===== src/rtl/eth_tx_pkg.sv =====
`default_nettype none
//============================================================================
// eth_tx_pkg : shared types and helpers for the 10GE transmit packet feeder
// Rev 1.0
//============================================================================
package eth_tx_pkg;

  localparam int ETH_DATA_W = 64;
  localparam int ETH_MOD_W  = 3;
  localparam int ETH_KEEP_W = ETH_DATA_W / 8;

  typedef struct packed {
    logic [ETH_DATA_W-1:0] data;
    logic                  last;
    logic [ETH_MOD_W-1:0]  mod;
  } eth_tx_word_t;

  typedef enum logic [0:0] {
    IDLE   = 1'b0,
    IN_PKT = 1'b1
  } tx_fsm_e;

  typedef struct packed {
    logic                 legal;
    logic [ETH_MOD_W-1:0] mod;
  } keep_mod_t;

  // A legal mask is non-zero and LSB-contiguous, i.e. keep+1 clears every set bit.
  function automatic keep_mod_t keep_to_mod(input logic [ETH_KEEP_W-1:0] keep);
    keep_mod_t r;
    logic [3:0] ones;
    ones = 4'd0;
    for (int i = 0; i < ETH_KEEP_W; i++) begin
      ones = ones + {3'b000, keep[i]};
    end
    r.legal = (keep != '0) && ((keep & (keep + 8'h01)) == '0);
    r.mod   = r.legal ? ones[ETH_MOD_W-1:0] : '0;
    return r;
  endfunction

endpackage
`default_nettype wire


===== src/rtl/eth_tx_sync_fifo.sv =====
`default_nettype none
//============================================================================
// eth_tx_sync_fifo : single-clock word FIFO with extra-MSB pointers
// Rev 1.0
//============================================================================
module eth_tx_sync_fifo #(
  parameter int DEPTH = 16,
  parameter int WIDTH = 68
) (
  input  logic                       clk,
  input  logic                       rst,
  input  logic                       push,
  input  logic [WIDTH-1:0]           push_data,
  input  logic                       pop,
  output logic [WIDTH-1:0]           pop_data,
  output logic [$clog2(DEPTH):0]     count,
  output logic                       full,
  output logic                       empty
);

  localparam int AW = $clog2(DEPTH);

  logic [WIDTH-1:0] mem_q [DEPTH];
  logic [AW:0]      wr_ptr_q, wr_ptr_d;
  logic [AW:0]      rd_ptr_q, rd_ptr_d;
  logic             do_push;
  logic             do_pop;

  assign full     = (wr_ptr_q[AW] != rd_ptr_q[AW]) &&
                    (wr_ptr_q[AW-1:0] == rd_ptr_q[AW-1:0]);
  assign empty    = (wr_ptr_q == rd_ptr_q);
  assign count    = wr_ptr_q - rd_ptr_q;
  assign do_push  = push & ~full;
  assign do_pop   = pop & ~empty;
  assign pop_data = mem_q[rd_ptr_q[AW-1:0]];

  always_comb begin
    wr_ptr_d = wr_ptr_q + {{AW{1'b0}}, do_push};
    rd_ptr_d = rd_ptr_q + {{AW{1'b0}}, do_pop};
  end

  always_ff @(posedge clk or posedge rst) begin
    if (rst) begin
      wr_ptr_q <= '0;
      rd_ptr_q <= '0;
    end else begin
      wr_ptr_q <= wr_ptr_d;
      rd_ptr_q <= rd_ptr_d;
    end
  end

  // Storage carries no reset; only the pointers define occupancy.
  always_ff @(posedge clk) begin
    if (do_push) begin
      mem_q[wr_ptr_q[AW-1:0]] <= push_data;
    end
  end

endmodule
`default_nettype wire


===== src/rtl/eth_tx_pkt_feeder.sv =====
`default_nettype none
//============================================================================
// eth_tx_pkt_feeder : buffers stream beats and feeds the 10GE MAC tx port
// Rev 1.0
//============================================================================
module eth_tx_pkt_feeder
  import eth_tx_pkg::*;
#(
  parameter int DEPTH = 16,
  parameter int CNT_W = 32
) (
  input  logic                  clk,
  input  logic                  rst,
  input  logic [ETH_DATA_W-1:0] s_data,
  input  logic [ETH_KEEP_W-1:0] s_keep,
  input  logic                  s_last,
  input  logic                  s_valid,
  output logic                  s_ready,
  output logic [ETH_DATA_W-1:0] pkt_tx_data,
  output logic                  pkt_tx_val,
  output logic                  pkt_tx_sop,
  output logic                  pkt_tx_eop,
  output logic [ETH_MOD_W-1:0]  pkt_tx_mod,
  input  logic                  pkt_tx_full,
  output logic [CNT_W-1:0]      pkt_cnt,
  output logic [CNT_W-1:0]      keep_err_cnt
);

  localparam int          AW        = $clog2(DEPTH);
  localparam int          WORD_W    = $bits(eth_tx_word_t);
  localparam logic [AW:0] DEPTH_CNT = (AW+1)'(DEPTH);

  eth_tx_word_t push_word;
  eth_tx_word_t head_word;
  keep_mod_t    keep_info;
  logic [AW:0]  fifo_count;
  logic         fifo_full;
  logic         fifo_empty;
  logic         push;
  logic         pop;

  tx_fsm_e               state_q, state_d;
  logic [ETH_DATA_W-1:0] data_q, data_d;
  logic                  val_q, val_d;
  logic                  sop_q, sop_d;
  logic                  eop_q, eop_d;
  logic [ETH_MOD_W-1:0]  mod_q, mod_d;
  logic [CNT_W-1:0]      pkt_cnt_q, pkt_cnt_d;
  logic [CNT_W-1:0]      keep_err_cnt_q, keep_err_cnt_d;

  // Held low while rst is asserted so no beat is taken during reset.
  assign s_ready = ~rst & (fifo_count < DEPTH_CNT);
  assign push    = s_valid & s_ready & ~fifo_full;
  assign pop     = ~fifo_empty & ~pkt_tx_full;

  assign keep_info      = keep_to_mod(s_keep);
  assign push_word.data = s_data;
  assign push_word.last = s_last;
  assign push_word.mod  = s_last ? keep_info.mod : '0;

  eth_tx_sync_fifo #(
    .DEPTH (DEPTH),
    .WIDTH (WORD_W)
  ) u_fifo (
    .clk       (clk),
    .rst       (rst),
    .push      (push),
    .push_data (push_word),
    .pop       (pop),
    .pop_data  (head_word),
    .count     (fifo_count),
    .full      (fifo_full),
    .empty     (fifo_empty)
  );

  always_comb begin
    state_d        = state_q;
    data_d         = data_q;
    val_d          = pop;
    sop_d          = 1'b0;
    eop_d          = 1'b0;
    mod_d          = '0;
    pkt_cnt_d      = pkt_cnt_q + {{(CNT_W-1){1'b0}}, (val_q & eop_q)};
    keep_err_cnt_d = keep_err_cnt_q +
                     {{(CNT_W-1){1'b0}}, (push & s_last & ~keep_info.legal)};
    if (pop) begin
      data_d = head_word.data;
      eop_d  = head_word.last;
      mod_d  = head_word.last ? head_word.mod : '0;
      case (state_q)
        IDLE: begin
          sop_d = 1'b1;
          if (!head_word.last) begin
            state_d = IN_PKT;
          end
        end
        IN_PKT: begin
          if (head_word.last) begin
            state_d = IDLE;
          end
        end
        default: state_d = IDLE;
      endcase
    end
  end

  always_ff @(posedge clk or posedge rst) begin
    if (rst) begin
      state_q        <= IDLE;
      data_q         <= '0;
      val_q          <= 1'b0;
      sop_q          <= 1'b0;
      eop_q          <= 1'b0;
      mod_q          <= '0;
      pkt_cnt_q      <= '0;
      keep_err_cnt_q <= '0;
    end else begin
      state_q        <= state_d;
      data_q         <= data_d;
      val_q          <= val_d;
      sop_q          <= sop_d;
      eop_q          <= eop_d;
      mod_q          <= mod_d;
      pkt_cnt_q      <= pkt_cnt_d;
      keep_err_cnt_q <= keep_err_cnt_d;
    end
  end

  assign pkt_tx_data  = data_q;
  assign pkt_tx_val   = val_q;
  assign pkt_tx_sop   = sop_q;
  assign pkt_tx_eop   = eop_q;
  assign pkt_tx_mod   = mod_q;
  assign pkt_cnt      = pkt_cnt_q;
  assign keep_err_cnt = keep_err_cnt_q;

endmodule
`default_nettype wire


===== config.mk =====
export PLATFORM = asap7
export DESIGN_NAME = eth_tx_pkt_feeder
export DESIGN_NICKNAME = d
export VERILOG_FILES = /design/src/rtl/eth_tx_pkg.sv /design/src/rtl/eth_tx_sync_fifo.sv /design/src/rtl/eth_tx_pkt_feeder.sv
export SDC_FILE = /design/constraint.sdc
export NUM_CORES = 1
export LEC_CHECK = 0
export ABC_AREA = 1
export BUFFER_PORTS_ARGS = -buffer_cell BUFx2_ASAP7_75t_R
export CORE_MARGIN = 1
export CORE_UTILIZATION = 55
export CORNER = BC
export CTS_BUF_LIST = BUFx8_ASAP7_75t_R
export CTS_CLUSTER_SIZE = 8
export DETAILED_ROUTE_END_ITERATION = 10
export GPL_ROUTABILITY_DRIVEN = 0
export PLACE_DENSITY = 0.74
export SLEW_MARGIN = 0
export SYNTH_ARGS = -nofsm -noshare
export SYNTH_HDL_FRONTEND = slang
export SYNTH_SLANG_ARGS = --single-unit

===== constraint.sdc =====
# times in ps, capacitances in fF
create_clock -name clk -period 740 [get_ports clk]
set_input_delay 37 -clock clk [delete_from_list [all_inputs] [get_ports clk]]
set_output_delay 37 -clock clk [all_outputs]
set_load 1 [all_outputs]

==> results of run 1 <==
==> cell type report <==
class,count,share of cell area (%)
tie cells,145,0.732
clock buffers,174,3.51
clock inverters,60,0.478
multi-input cells,4150,45.0
inverters,292,1.52
well taps,358,1.20
repair buffers,518,4.62
flip-flops and latches,1233,42.9
==> report_power, final <==
group / switching, W / internal [W] / leakage (nW) / total (W)
Sequential: 0.000758 / 0.00453 / 172 / 0.00529
Combinational: 0.00277 / 0.00342 / 291 / 0.00619
Clock: 0.000929 / 0.00108 / 28.5 / 0.00201
==> flip-flops by register name, indices dropped and copies added, names as in the netlist <==
name	cells
keep_err_cnt	32
pkt_cnt	32
pkt_tx_data	64
pkt_tx_eop	1
pkt_tx_mod	3
pkt_tx_sop	1
pkt_tx_val	1
state_q	1
u_fifo.mem_q	1088
u_fifo.rd_ptr_q	5
u_fifo.wr_ptr_q	5
==> through the flow <==
step | std cells | power (W)
6_report | 6930 | 0.0135
5_1_grt | 6930 | 0.0139
4_1_cts | 6930 | 0.0134
3_5_place_dp | 6455 | 0.0114
3_3_place_gp | 6455 | 0.0113
2_1_floorplan | 6382 | 0.0107
==> cells by family after synthesis <==
logic type / after synthesis
flops: 1233
fa+ha+maj: 4
buf+inv: 854
compound gates: 2610
xor+xnor: 62
other cells: 1
simple gates: 1474
==> Yosys cell counts, types with 3 or more instances <==
library cell | count | area [sq um]
OA22x2 | 26 | 3.79
AND2x4 | 5 | 0.729
AO21x1 | 1744 | 153
NAND3x1 | 23 | 3.69
INVx1 | 281 | 12.3
BUFx4 | 3 | 0.306
XNOR2x2 | 7 | 1.12
AO21x2 | 80 | 8.16
OR4x1 | 4 | 0.408
AND2x2 | 102 | 8.92
XOR2x2 | 54 | 8.66
BUFx12f | 28 | 7.35
AOI21x1 | 37 | 4.32
AND3x1 | 221 | 19.3
NOR2x1 | 1063 | 93.0
AND5x1 | 5 | 0.583
BUFx6f | 107 | 15.6
INVx2 | 8 | 0.467
BUFx4f | 21 | 2.45
BUFx2 | 357 | 26.0
OA21x2 | 499 | 50.9
DFFHQNx1 | 1088 | 317
OAI21x1 | 213 | 24.8
OAI22x1 | 3 | 0.437
AOI22x1 | 8 | 1.17
FAx1 | 4 | 0.816
BUFx3 | 45 | 3.94
NAND2x1 | 37 | 3.24
DFFASRHQNx1 | 145 | 55.0
AND4x1 | 6 | 0.612
==> worst max-delay path: stages, from the launching register on <==
cell,delay [ps]
DFFASRHQNx1,42
BUFx6f,44
INVx6,65
NAND2x1,32
AOI21x1,11
OAI21x1,19
NOR2x2,15
NOR3x2,15
AND3x2,67
BUFx3,45
AND2x2,59
INVx2,59
AO21x1,28
==> timing repair <==
action / 4_1_cts / 5_1_grt
hold buffers: 241 / 0
setup buffers: 0 / 0
gates resized for setup: 0 / 0
hold endpoints to repair: 1066 / 0
==> layer usage <==
metal  GRT usage [%]  vias up
M7                 0        -
M6                 0        0
M5              2.23        0
M4              2.95      359
M3              26.7     3460
M2              31.6    31200
M1                 -    21200
==> cells in the final DEF (no fill, tap or decap), types with 3 or more instances in the layout <==
master / n
AND3x4: 8
INVx6: 7
OA22x2: 26
XOR2x2: 54
DFFASRHQNx1: 145
BUFx2: 452
OAI21x1: 213
AO21x2: 80
AND5x1: 5
AND3x1: 212
AO21x1: 1744
INVx4: 6
BUFx8: 174
INVx3: 6
INVx1: 324
INVx2: 6
AND2x2: 100
AND4x1: 6
NAND3x1: 23
FAx1: 4
AOI22x1: 8
NAND2x1: 37
AOI21x1: 37
OR4x1: 4
DFFHQNx1: 1088
OA21x2: 499
AND2x4: 7
BUFx3: 44
NOR2x1: 1063
TIEHIx1: 145
XNOR2x2: 7
BUFx6f: 22
OAI22x1: 3
==> how the worst max path moves through the flow <==
stage	from	endpoint	cells past startpoint
floorplan	rst	u_fifo.mem_q[11][27]$_DFFE_PP_	10
global placement	u_fifo.rd_ptr_q[1]$_DFF_PP0_	u_fifo.mem_q[5][20]$_DFFE_PP_	12
detailed placement	u_fifo.rd_ptr_q[1]$_DFF_PP0_	u_fifo.mem_q[5][15]$_DFFE_PP_	12
CTS	u_fifo.rd_ptr_q[1]$_DFF_PP0_	u_fifo.mem_q[5][39]$_DFFE_PP_	12
global route	u_fifo.rd_ptr_q[1]$_DFF_PP0_	u_fifo.mem_q[5][25]$_DFFE_PP_	12
finish	u_fifo.rd_ptr_q[1]$_DFF_PP0_	u_fifo.mem_q[5][20]$_DFFE_PP_	12
==> results by group, run 1 <==
Final layout
  – NumNets Final: 6593
  – Final instance area: 867 sq um
  – Multi-input gate area: 390 sq um
  – Final Util: 57.9%
  – Layout cell share with drive strength beyond 1: 23.0%
  – FILL cells: 7565
  – P&R area growth vs syn: 4.43%
  – Reg area: 372 sq um
  – Ant diodes: 0

Detailed routing
  – Initial DRC count: 1026
  – Drt pass-1 iters: 5
  – Vias: 56300
  – Routed Antenna Nets: 0
  – Routed WL: 18400 um
  – Vias per cell: 8.12
  – M3 wire length: 8900 um
  – M4 wire length: 2080 um
  – Max Used Layer: M5
  – Remaining DRCs: 0
  – M2 WL: 7040 um
  – WL/cell: 2.65 um

Logic synthesis
  – Syn Inst Count: 6238
  – Syn. warnings: 1
  – FF+latch count, synth: 1233
  – Main combinational cell family by area after synthesis: compound AO/OA/AOI/OAI gates
  – Cell Area, Synth: 830 sq um
  – Post-synthesis sequential area ratio: 44.8%
  – Area share of fa/ha/maj cells after synthesis: 0.0984%
  – Xor and xnor area share after synthesis: 1.20%
  – Asr flop ratio synth: 11.8%
  – Top FF cell, synth: DFFHQNx1
  – Compound-gate portion of the synthesized area: 29.7%
  – Simple-Gate Fraction of Synth Area: 15.9%
  – Distinct cell type count after synthesis: 40
  – Syn avg cell area: 0.133 sq um

Die
  – FP Rows: 143
  – Boundary pin count: 212
  – Initial Util: 55.4%
  – Die ar.: 0.00167 sq mm
  – CORE AREA: 0.00150 sq mm
  – Die width: 40.8 um
  – Die H: 40.8 um

GRT
  – Number of global-route vias before repair: 50100
  – Largest net degree at the start of global routing: 151
  – First-pass GRT wire length: 27800 um
  – GRT Util Overall: 13.0%
  – GRT overflow: 0

Clock tree
  – CTS Buf Count: 172
  – Clock Path Buffers: 3
  – CTS Sinks: 1233
  – Clk pin slew, worst setup/hold paths: 11 ps
  – Clock latency at the later pin of the worst-skew pair: 85 ps
  – CTS H-Tree Depth: 4
  – CTS tree: done
  – Root Driver: BUFx8

STA
  – Slew margin rel.: -4.25%
  – Worst hold slack: 7.86 ps
  – Max-slew violations: 23
  – Max Fclk: 1780 MHz
  – Setup Skew: 7.92 ps
  – Minimum clock period: 562 ps
  – Endpoints failing setup: 0
  – Slew @ Worst Pin: 334 ps
  – Final TNS setup: 0 ps
  – PnR worst setup slack: 178 ps
  – Hold Fails Final Rpt: 0
  – Crit share post-route: 76.0%
  – RSZ-0062 raised after global routing: no

Critical path
  – Flop-to-flop setup slack: 178 ps
  – Reg2reg start: u_fifo.rd_ptr_q[1]$_DFF_PP0_
  – Crit Path Class: flop to flop
  – CP Capture Type: flop
  – Critical path data arrival time: 639 ps
  – Cells on worst reg2reg path: 12
  – Critical path launch point type: flop
  – Worst EP required: 817 ps
  – Peak fanout along the critical path: 114
  – End of the worst register-to-register path: u_fifo.mem_q[5][20]$_DFFE_PP_

Power and ir drop
  – PwrDens: 15600 mW/mm^2
  – Worst vdd ir: 5.84 mV
  – Pleak: 491 nW

Status
  – Status: finished, violations left
  – Failing checks: max-slew violations

Run
  – Max-Cap Viols: 0

Worst hold path
  – Worst hold endpoint: u_fifo.mem_q[1][42]$_DFFE_PP_
  – Hold crit path type: primary input to flop
  – Hold_sp: s_data[38]
  – Hold depth: 5

Place
  – Port Buffer Count: 211
  – Dpl cell area: 815 sq um
  – Pre-CTS setup slack: 177 ps
  – Post-DP HPWL: 9950 um
(Power assumes the default switching activity.)
==> run 2, diff against run 1 <==
--- a/config.mk
+++ b/config.mk
@@ -14,7 +14,7 @@
 export CTS_CLUSTER_SIZE = 8
 export DETAILED_ROUTE_END_ITERATION = 10
 export GPL_ROUTABILITY_DRIVEN = 0
-export PLACE_DENSITY = 0.74
+export PLACE_DENSITY = 0.77
 export SLEW_MARGIN = 0
 export SYNTH_ARGS = -nofsm -noshare
 export SYNTH_HDL_FRONTEND = slang
==> constraint.sdc (replaced) <==
# times in ps, capacitances in fF
create_clock -name clk -period 478 [get_ports clk]
set_input_delay 23.9 -clock clk [delete_from_list [all_inputs] [get_ports clk]]
set_output_delay 23.9 -clock clk [all_outputs]
set_load 1 [all_outputs]
==> run 2 against run 1 <==
  * Fmax increased by 32%
  * Utilization increased by 0.55 points
  * Register-to-register slack got worse by 130 ps
  * Die area unchanged
  * Final cell count increased by 1.3%
  * Hold slack is essentially flat
  * Clock power is 56% higher
  * Sequential power is 55% higher
  * Non-clock buffer count up 86
  * Sequential share of layout area decreased by 0.40 points
  * Sequential cell count is the same
  * Critical endpoint is now u_fifo.mem_q[13][22]$_DFFE_PP_
  * The run still ends with max-slew violations unresolved
  * First-iteration DRC count increased by 7.0%
==> results by group, run 2 (synthesized netlist as in run 1, its figures left out) <==
Clock tree
  – Clock latency at the later pin of the worst-skew pair: 85 ps (about the same)
  – Clock Path Buffers: 3 (unchanged)
  – CTS Buf Count: 172 (unchanged)
  – Root Driver: BUFx8
  – CTS tree: done
  – Clk pin slew, worst setup/hold paths: 11 ps (about the same)
  – CTS Sinks: 1233 (unchanged)
  – Post-CTS resize count: 0 (unchanged)
  – CTS H-Tree Depth: 4 (unchanged)

Power and ir drop
  – Sw power: 0.00692 W (+55%)
  – Worst vdd ir: 14.6 mV (+150%)
  – Switching share of power: 33.0% (about the same)
  – Int Pwr: 0.0140 W (+55%)
  – Combinational power share: 45.8% (about the same)
  – PwrDens: 24000 mW/mm^2 (+54%)
  – Sequential share of power: 39.2% (about the same)
  – Clk network pwr share: 14.9% (about the same)
  – Pleak: 501 nW (+1.9%)

Final layout
  – FILL cells: 7454 (-1.5%)
  – Ant diodes: 0 (unchanged)
  – NumNets Final: 6679 (+1.3%)
  – P&R area growth vs syn: 5.42%
  – Most frequent cells in the layout: AO21x1 (1744), DFFHQNx1 (1088), NOR2x1 (1063)
  – Max reg flops: 1088 (unchanged)
  – Layout cell share with drive strength beyond 1: 23.9% (+0.97 points)
  – Commonest non-fill, non-tap cell in the layout: AO21x1
  – Reg area: 372 sq um (unchanged)
  – Multi-input gate area: 390 sq um (unchanged)
  – Filler-free cell count of the finished design: 7018 (+1.3%)

GRT
  – GRT Util Overall: 12.9% (-0.11 points)
  – First-pass GRT wire length: 27800 um (+0.15%)
  – Number of global-route vias before repair: 50900 (+1.6%)
  – Largest net degree at the start of global routing: 137 (-9.3%)
  – GRT overflow: 0 (unchanged)

Status
  – Failing checks: max-slew violations
  – Status: finished, violations left

Critical path
  – Worst EP required: 553 ps (-264 ps)
  – Peak fanout along the critical path: 56 (-51%)
  – CP Cell Sequence: INVx6 -> NOR2x1 -> AOI21x1 -> OAI21x1 -> NOR2x2 -> NOR3x2 -> AND3x2 -> AND2x4 -> BUFx6f -> NOR2x1 -> AO21x1 -> BUFx2
  – Largest stage delay, worst path: 67 ps (about the same)
  – Reg2reg start: u_fifo.rd_ptr_q[1]$_DFF_PP0_
  – Critical path data arrival time: 502 ps (-137 ps)
  – End of the worst register-to-register path: u_fifo.mem_q[13][22]$_DFFE_PP_
  – CP dominant cell by count: NOR2x1
  – CP Capture Type: flop
  – Crit-path leading delay family: simple AND/OR/NAND/NOR gates
  – Worst path slowest cell: DFFASRHQNx1
  – Critical path launch point type: flop
  – Crit path depth: 12 (unchanged)
  – Cells on worst reg2reg path: 12 (unchanged)
  – Crit Path Class: flop to flop
  – Crit path buffers/inverters: 3 (-1)
  – Flop-to-flop setup slack: 51 ps (-127 ps)

Worst hold path
  – Hold crit path type: primary input to flop
  – Worst hold endpoint: u_fifo.mem_q[6][51]$_DFFE_PP_
  – Hold depth: 5 (unchanged)
  – Hold_sp: s_data[47]

Die
  – Die ar.: 0.00167 sq mm (unchanged)
  – Die width: 40.8 um (unchanged)
  – Initial Util: 55.4% (unchanged)
  – Die H: 40.8 um (unchanged)
  – CORE AREA: 0.00150 sq mm (unchanged)
  – FP Rows: 143 (unchanged)
  – Boundary pin count: 212 (unchanged)

Detailed routing
  – Vias: 56700 (+0.67%)
  – Routed Antenna Nets: 0 (unchanged)
  – M3 wire length: 8740 um (-1.7%)
  – Vias per cell: 8.07 (-0.60%)
  – Initial DRC count: 1098 (+7.0%)
  – Drt pass-1 iters: 7 (+2)
  – Remaining DRCs: 0 (unchanged)
  – Routed WL: 18200 um (-0.85%)
  – M4 wire length: 2110 um (+1.6%)
  – WL/cell: 2.60 um (-2.1%)
  – M2 WL: 6970 um (-1.0%)

STA
  – Final TNS setup: 0 ps (unchanged)
  – RSZ-0062 raised after global routing: no
  – Hold Fails Final Rpt: 0 (unchanged)
  – Max-slew violations: 73 (+220%)
  – Minimum clock period: 427 ps (-135 ps)
  – Endpoints failing setup: 0 (unchanged)
  – Slew margin rel.: -7.58% (-3.3 points)
  – Crit share post-route: 89.4% (+13 points)
  – Max Fclk: 2340 MHz (+32%)
  – Slew @ Worst Pin: 344 ps (+10.6 ps)
  – Setup Skew: 7.72 ps (-0.193 ps)

Run
  – Max-Cap Viols: 0 (unchanged)

Place
  – Port Buffer Count: 211 (unchanged)
  – Post-DP HPWL: 10500 um (+5.2%)
  – Placed Cells incl. Taps: 6495 (+0.62%)
[run 2: cell count changes in the layout (fill, tap and decap cells not counted), sizes merged]
cell / previous run / this run
BUF: 692 / 782
CKINVDC: 3 / 1
[run 2: worst max-delay path by stage]
stage                     slack, ps                          from                        endpoint
final                            51  u_fifo.rd_ptr_q[1]$_DFF_PP0_  u_fifo.mem_q[13][22]$_DFFE_PP_
after global routing             45  u_fifo.rd_ptr_q[1]$_DFF_PP0_  u_fifo.mem_q[13][22]$_DFFE_PP_
after global placement           84  u_fifo.rd_ptr_q[1]$_DFF_PP0_   u_fifo.mem_q[3][27]$_DFFE_PP_
after floorplan                 101                           rst  u_fifo.mem_q[11][27]$_DFFE_PP_
after CTS                        75  u_fifo.rd_ptr_q[1]$_DFF_PP0_  u_fifo.mem_q[13][22]$_DFFE_PP_
after detailed placement         87  u_fifo.rd_ptr_q[1]$_DFF_PP0_   u_fifo.mem_q[3][32]$_DFFE_PP_
[run 2: layout make-up]
class | instances | area share (%)
Multi-Input combinational cell | 4150 | 44.6
Inverter | 292 | 1.51
Sequential cell | 1233 | 42.5
Clock buffer | 178 | 3.56
Clock inverter | 58 | 0.378
Tap cell | 358 | 1.19
Timing Repair Buffer | 604 | 5.52
Tie cell | 145 | 0.725
[run 2: power by group through the flow]
| stage | registers, W | logic (W) | clock network [W] |
|---|---|---|---|
| 2_1_floorplan | 0.00817 | 0.00842 | 0 |
| 3_3_place_gp | 0.00830 | 0.00923 | 0 |
| 3_5_place_dp | 0.00831 | 0.00930 | 0 |
| 4_1_cts | 0.00821 | 0.00948 | 0.00314 |
| 5_1_grt | 0.00830 | 0.00995 | 0.00327 |
| 6_report | 0.00822 | 0.00961 | 0.00313 |
[run 2: through the flow]
| stage | setup WS (ps) | power, W | area, sq um | utilization (%) | hold slack [ps] |
|---|---|---|---|---|---|
| 5_1_grt | 44.9 | 0.0215 | 875 | 58.4 | 3.82 |
| 3_5_place_dp | 86.5 | 0.0176 | 820 | 54.7 | 38.2 |
| 2_1_floorplan | 101 | 0.0166 | 836 | - | 27.5 |
| 3_3_place_gp | 83.7 | 0.0175 | 820 | 54.7 | 37.8 |
| 4_1_cts | 75.1 | 0.0208 | 875 | 58.4 | 0.0234 |
| 6_report | 50.7 | 0.0210 | 875 | 58.4 | 7.87 |
[run 2: what timing repair did]
| action | in CTS | in global routing |
|---|---|---|
| endpoints found under the hold margin | 1086 | 0 |
| setup buffers | 0 | 0 |
| hold buffers | 287 | 0 |
[run 2: worst min-delay path: cells and delay by family]
family	cells	cell delay (ps)
AO/OA/AOI/OAI	1	22
buffers and inverters	4	57
[run 2: layer usage]
layer  part of all wire (%)  track usage (%)  up-vias
M1                        -                -    21400
M2                       38             31.7    31200
M3                       48             26.1     3651
M4                       12             2.79      405
M5                      2.3             2.39        2
M6                   0.0055                0        0
M7                        0                0        -
==> run 3, diff against run 2 <==
--- a/config.mk
+++ b/config.mk
@@ -15,7 +15,7 @@
 export DETAILED_ROUTE_END_ITERATION = 10
 export GPL_ROUTABILITY_DRIVEN = 0
 export PLACE_DENSITY = 0.77
-export SLEW_MARGIN = 0
+export RECOVER_POWER = 25
 export SYNTH_ARGS = -nofsm -noshare
 export SYNTH_HDL_FRONTEND = slang
 export SYNTH_SLANG_ARGS = --single-unit
==> run 3 against run 2 <==
  * Final cell count unchanged
  * Critical path type unchanged
  * Final area about the same
  * The flow now finishes without violations
  * Sequential share of layout area about the same
  * First-iteration DRC count increased by 8.1%
  * Largest power group unchanged
  * Via count decreased by 0.23%
  * Non-clock buffer count unchanged
==> results by group, run 3 (synthesized netlist as in run 1, its figures left out) <==
Clock tree
  – Clock Path Buffers: 3 (unchanged)
  – CTS H-Tree Depth: 4 (unchanged)
  – CTS Buf Count: 172 (unchanged)
  – CTS tree: done
  – Post-CTS resize count: 0 (unchanged)
  – Root Driver: BUFx8
  – Clock latency at the later pin of the worst-skew pair: 84 ps (about the same)
  – CTS Sinks: 1233 (unchanged)
  – Clk pin slew, worst setup/hold paths: 11 ps (about the same)

Place
  – Port Buffer Count: 211 (unchanged)
  – Post-DP HPWL: 10500 um (unchanged)
  – Pre-CTS setup slack: 86.5 ps (unchanged)

Detailed routing
  – M4 wire length: 2140 um (+1.5%)
  – Routed WL: 18200 um (-0.12%)
  – Initial DRC count: 1187 (+8.1%)
  – Drt pass-1 iters: 4 (-3)
  – Routed Antenna Nets: 0 (unchanged)
  – Vias: 56500 (-0.23%)
  – M3 wire length: 8700 um (-0.45%)
  – M2 WL: 6960 um (-0.22%)
  – Remaining DRCs: 0 (unchanged)
  – WL/cell: 2.60 um (-0.12%)
  – Vias per cell: 8.05 (-0.23%)

Worst hold path
  – Worst hold endpoint: u_fifo.mem_q[6][51]$_DFFE_PP_
  – Hold depth: 5 (unchanged)
  – Hold crit path type: primary input to flop
  – Hold_sp: s_data[47]

STA
  – Endpoints failing setup: 0 (unchanged)
  – Slew @ Worst Pin: 316 ps (-28.2 ps)
  – RSZ-0062 raised after global routing: no
  – Worst hold slack: 8.54 ps (+0.667 ps)
  – Max Fclk: 2230 MHz (-4.8%)
  – Crit share post-route: 93.9% (+4.5 points)
  – Setup Skew: 7.09 ps (-0.635 ps)
  – Hold Fails Final Rpt: 0 (unchanged)
  – PnR worst setup slack: 29.0 ps (-21.7 ps)
  – Slew margin rel.: 1.22% (+8.8 points)
  – Final TNS setup: 0 ps (unchanged)
  – Minimum clock period: 449 ps (+21.7 ps)
  – Max-slew violations: 0 (-100%)

Power and ir drop
  – PwrDens: 23900 mW/mm^2 (about the same)
  – Pleak: 500 nW (about the same)
  – Worst vdd ir: 14.6 mV (about the same)

Critical path
  – Critical path data arrival time: 527 ps (+25 ps)
  – Critical path launch point type: flop
  – CP Capture Type: flop
  – Peak fanout along the critical path: 56 (unchanged)
  – Cells on worst reg2reg path: 10 (-2)
  – Worst EP required: 556 ps (+3 ps)
  – Flop-to-flop setup slack: 29 ps (-22 ps)
  – Crit Path Class: flop to flop
  – End of the worst register-to-register path: u_fifo.mem_q[1][7]$_DFFE_PP_
  – Reg2reg start: u_fifo.rd_ptr_q[1]$_DFF_PP0_

Die
  – FP Rows: 143 (unchanged)
  – Die width: 40.8 um (unchanged)
  – Initial Util: 55.4% (unchanged)
  – Die H: 40.8 um (unchanged)
  – Die ar.: 0.00167 sq mm (unchanged)
  – CORE AREA: 0.00150 sq mm (unchanged)
  – Boundary pin count: 212 (unchanged)

Final layout
  – Most frequent cells in the layout: AO21x1 (1744), DFFHQNx1 (1088), NOR2x1 (1063)
  – Max reg flops: 1088 (unchanged)
  – P&R area growth vs syn: 5.35% (about the same)
  – Layout cell share with drive strength beyond 1: 23.9% (-0.090 points)
  – Commonest non-fill, non-tap cell in the layout: AO21x1
  – FILL cells: 7461 (+0.094%)
  – Ant diodes: 0 (unchanged)
  – NumNets Final: 6679 (unchanged)

GRT
  – First-pass GRT wire length: 27800 um (unchanged)
  – Largest net degree at the start of global routing: 137 (unchanged)
  – Number of global-route vias before repair: 50900 (unchanged)
  – GRT Util Overall: 12.9% (unchanged)
  – GRT overflow: 0 (unchanged)

Run
  – Max-Cap Viols: 0 (unchanged)

Status
  – Status: finished, final reports clean
==> run 3: cell types whose count changed in the layout (fill, tap and decap cells not counted), moves of 2 or more <==
cell and change:
AND3x1 +3, BUFx2 +3, BUFx3 -3, AND2x2 +2, AND2x4 -2, AND3x2 -2, NOR3x1 +2, NOR3x2 -2
==> run 3: metrics by stage <==
| step | power, W | utilization, % | instance area (sq um) | instances |
|---|---|---|---|---|
| 2_1_floorplan | 0.0166 | - | 836 | 6382 |
| 5_1_grt | 0.0215 | 58.4 | 874 | 7018 |
| 3_3_place_gp | 0.0175 | 54.7 | 820 | 6495 |
| 6_report | 0.0209 | 58.4 | 874 | 7018 |
| 3_5_place_dp | 0.0176 | 54.7 | 820 | 6495 |
| 4_1_cts | 0.0208 | 58.4 | 875 | 7018 |
==> run 3: how the worst max path moves through the flow <==
stage / startpoint / end / cells after the start
floorplan: rst / u_fifo.mem_q[11][27]$_DFFE_PP_ / 10
global placement: u_fifo.rd_ptr_q[1]$_DFF_PP0_ / u_fifo.mem_q[3][27]$_DFFE_PP_ / 10
detailed placement: u_fifo.rd_ptr_q[1]$_DFF_PP0_ / u_fifo.mem_q[3][32]$_DFFE_PP_ / 10
CTS: u_fifo.rd_ptr_q[1]$_DFF_PP0_ / u_fifo.mem_q[13][22]$_DFFE_PP_ / 12
global route: u_fifo.rd_ptr_q[1]$_DFF_PP0_ / u_fifo.mem_q[1][6]$_DFFE_PP_ / 10
finish: u_fifo.rd_ptr_q[1]$_DFF_PP0_ / u_fifo.mem_q[1][7]$_DFFE_PP_ / 10
==> run 3: power by group <==
part / switching, W / internal (W)
Sequential: 0.00120 / 0.00702
Clock: 0.00142 / 0.00171
Combinational: 0.00429 / 0.00529
Total: 0.00692 / 0.0140
==> run 3: area by class of cell <==
cell class	instances	area, sq um	area share [%]
multi-input cells	4150	389	44.5
flip-flops and latches	1233	372	42.6
repair buffers	604	48.3	5.52
clock buffers	178	31.1	3.56
inverters	292	13.2	1.50
well taps	358	10.4	1.19
tie cells	145	6.34	0.725
clock inverters	58	3.31	0.379
==> run 3: layer usage <==
layer	track usage, %	share of wire (%)
M7	0	0
M6	0	0
M5	2.39	2.3
M4	2.79	12
M3	26.1	48
M2	31.7	38
==> run 3: worst max-delay path, cell delays in order (launching register included) <==
cell         delay, ps
DFFASRHQNx1         67
INVx6               36
NOR2x1              22
AOI21x1             11
OAI21x1             18
NOR2x2              12
NOR3x1              20
AND3x1              53
AND2x2              70
INVx2               71
AO21x1              30
==> run 3: timing repair <==
action | CTS | global route
setup endpoints to repair | 0 | 0
endpoints found under the hold margin | 1086 | 0
hold buffers | 287 | 0
setup buffers | 0 | 0
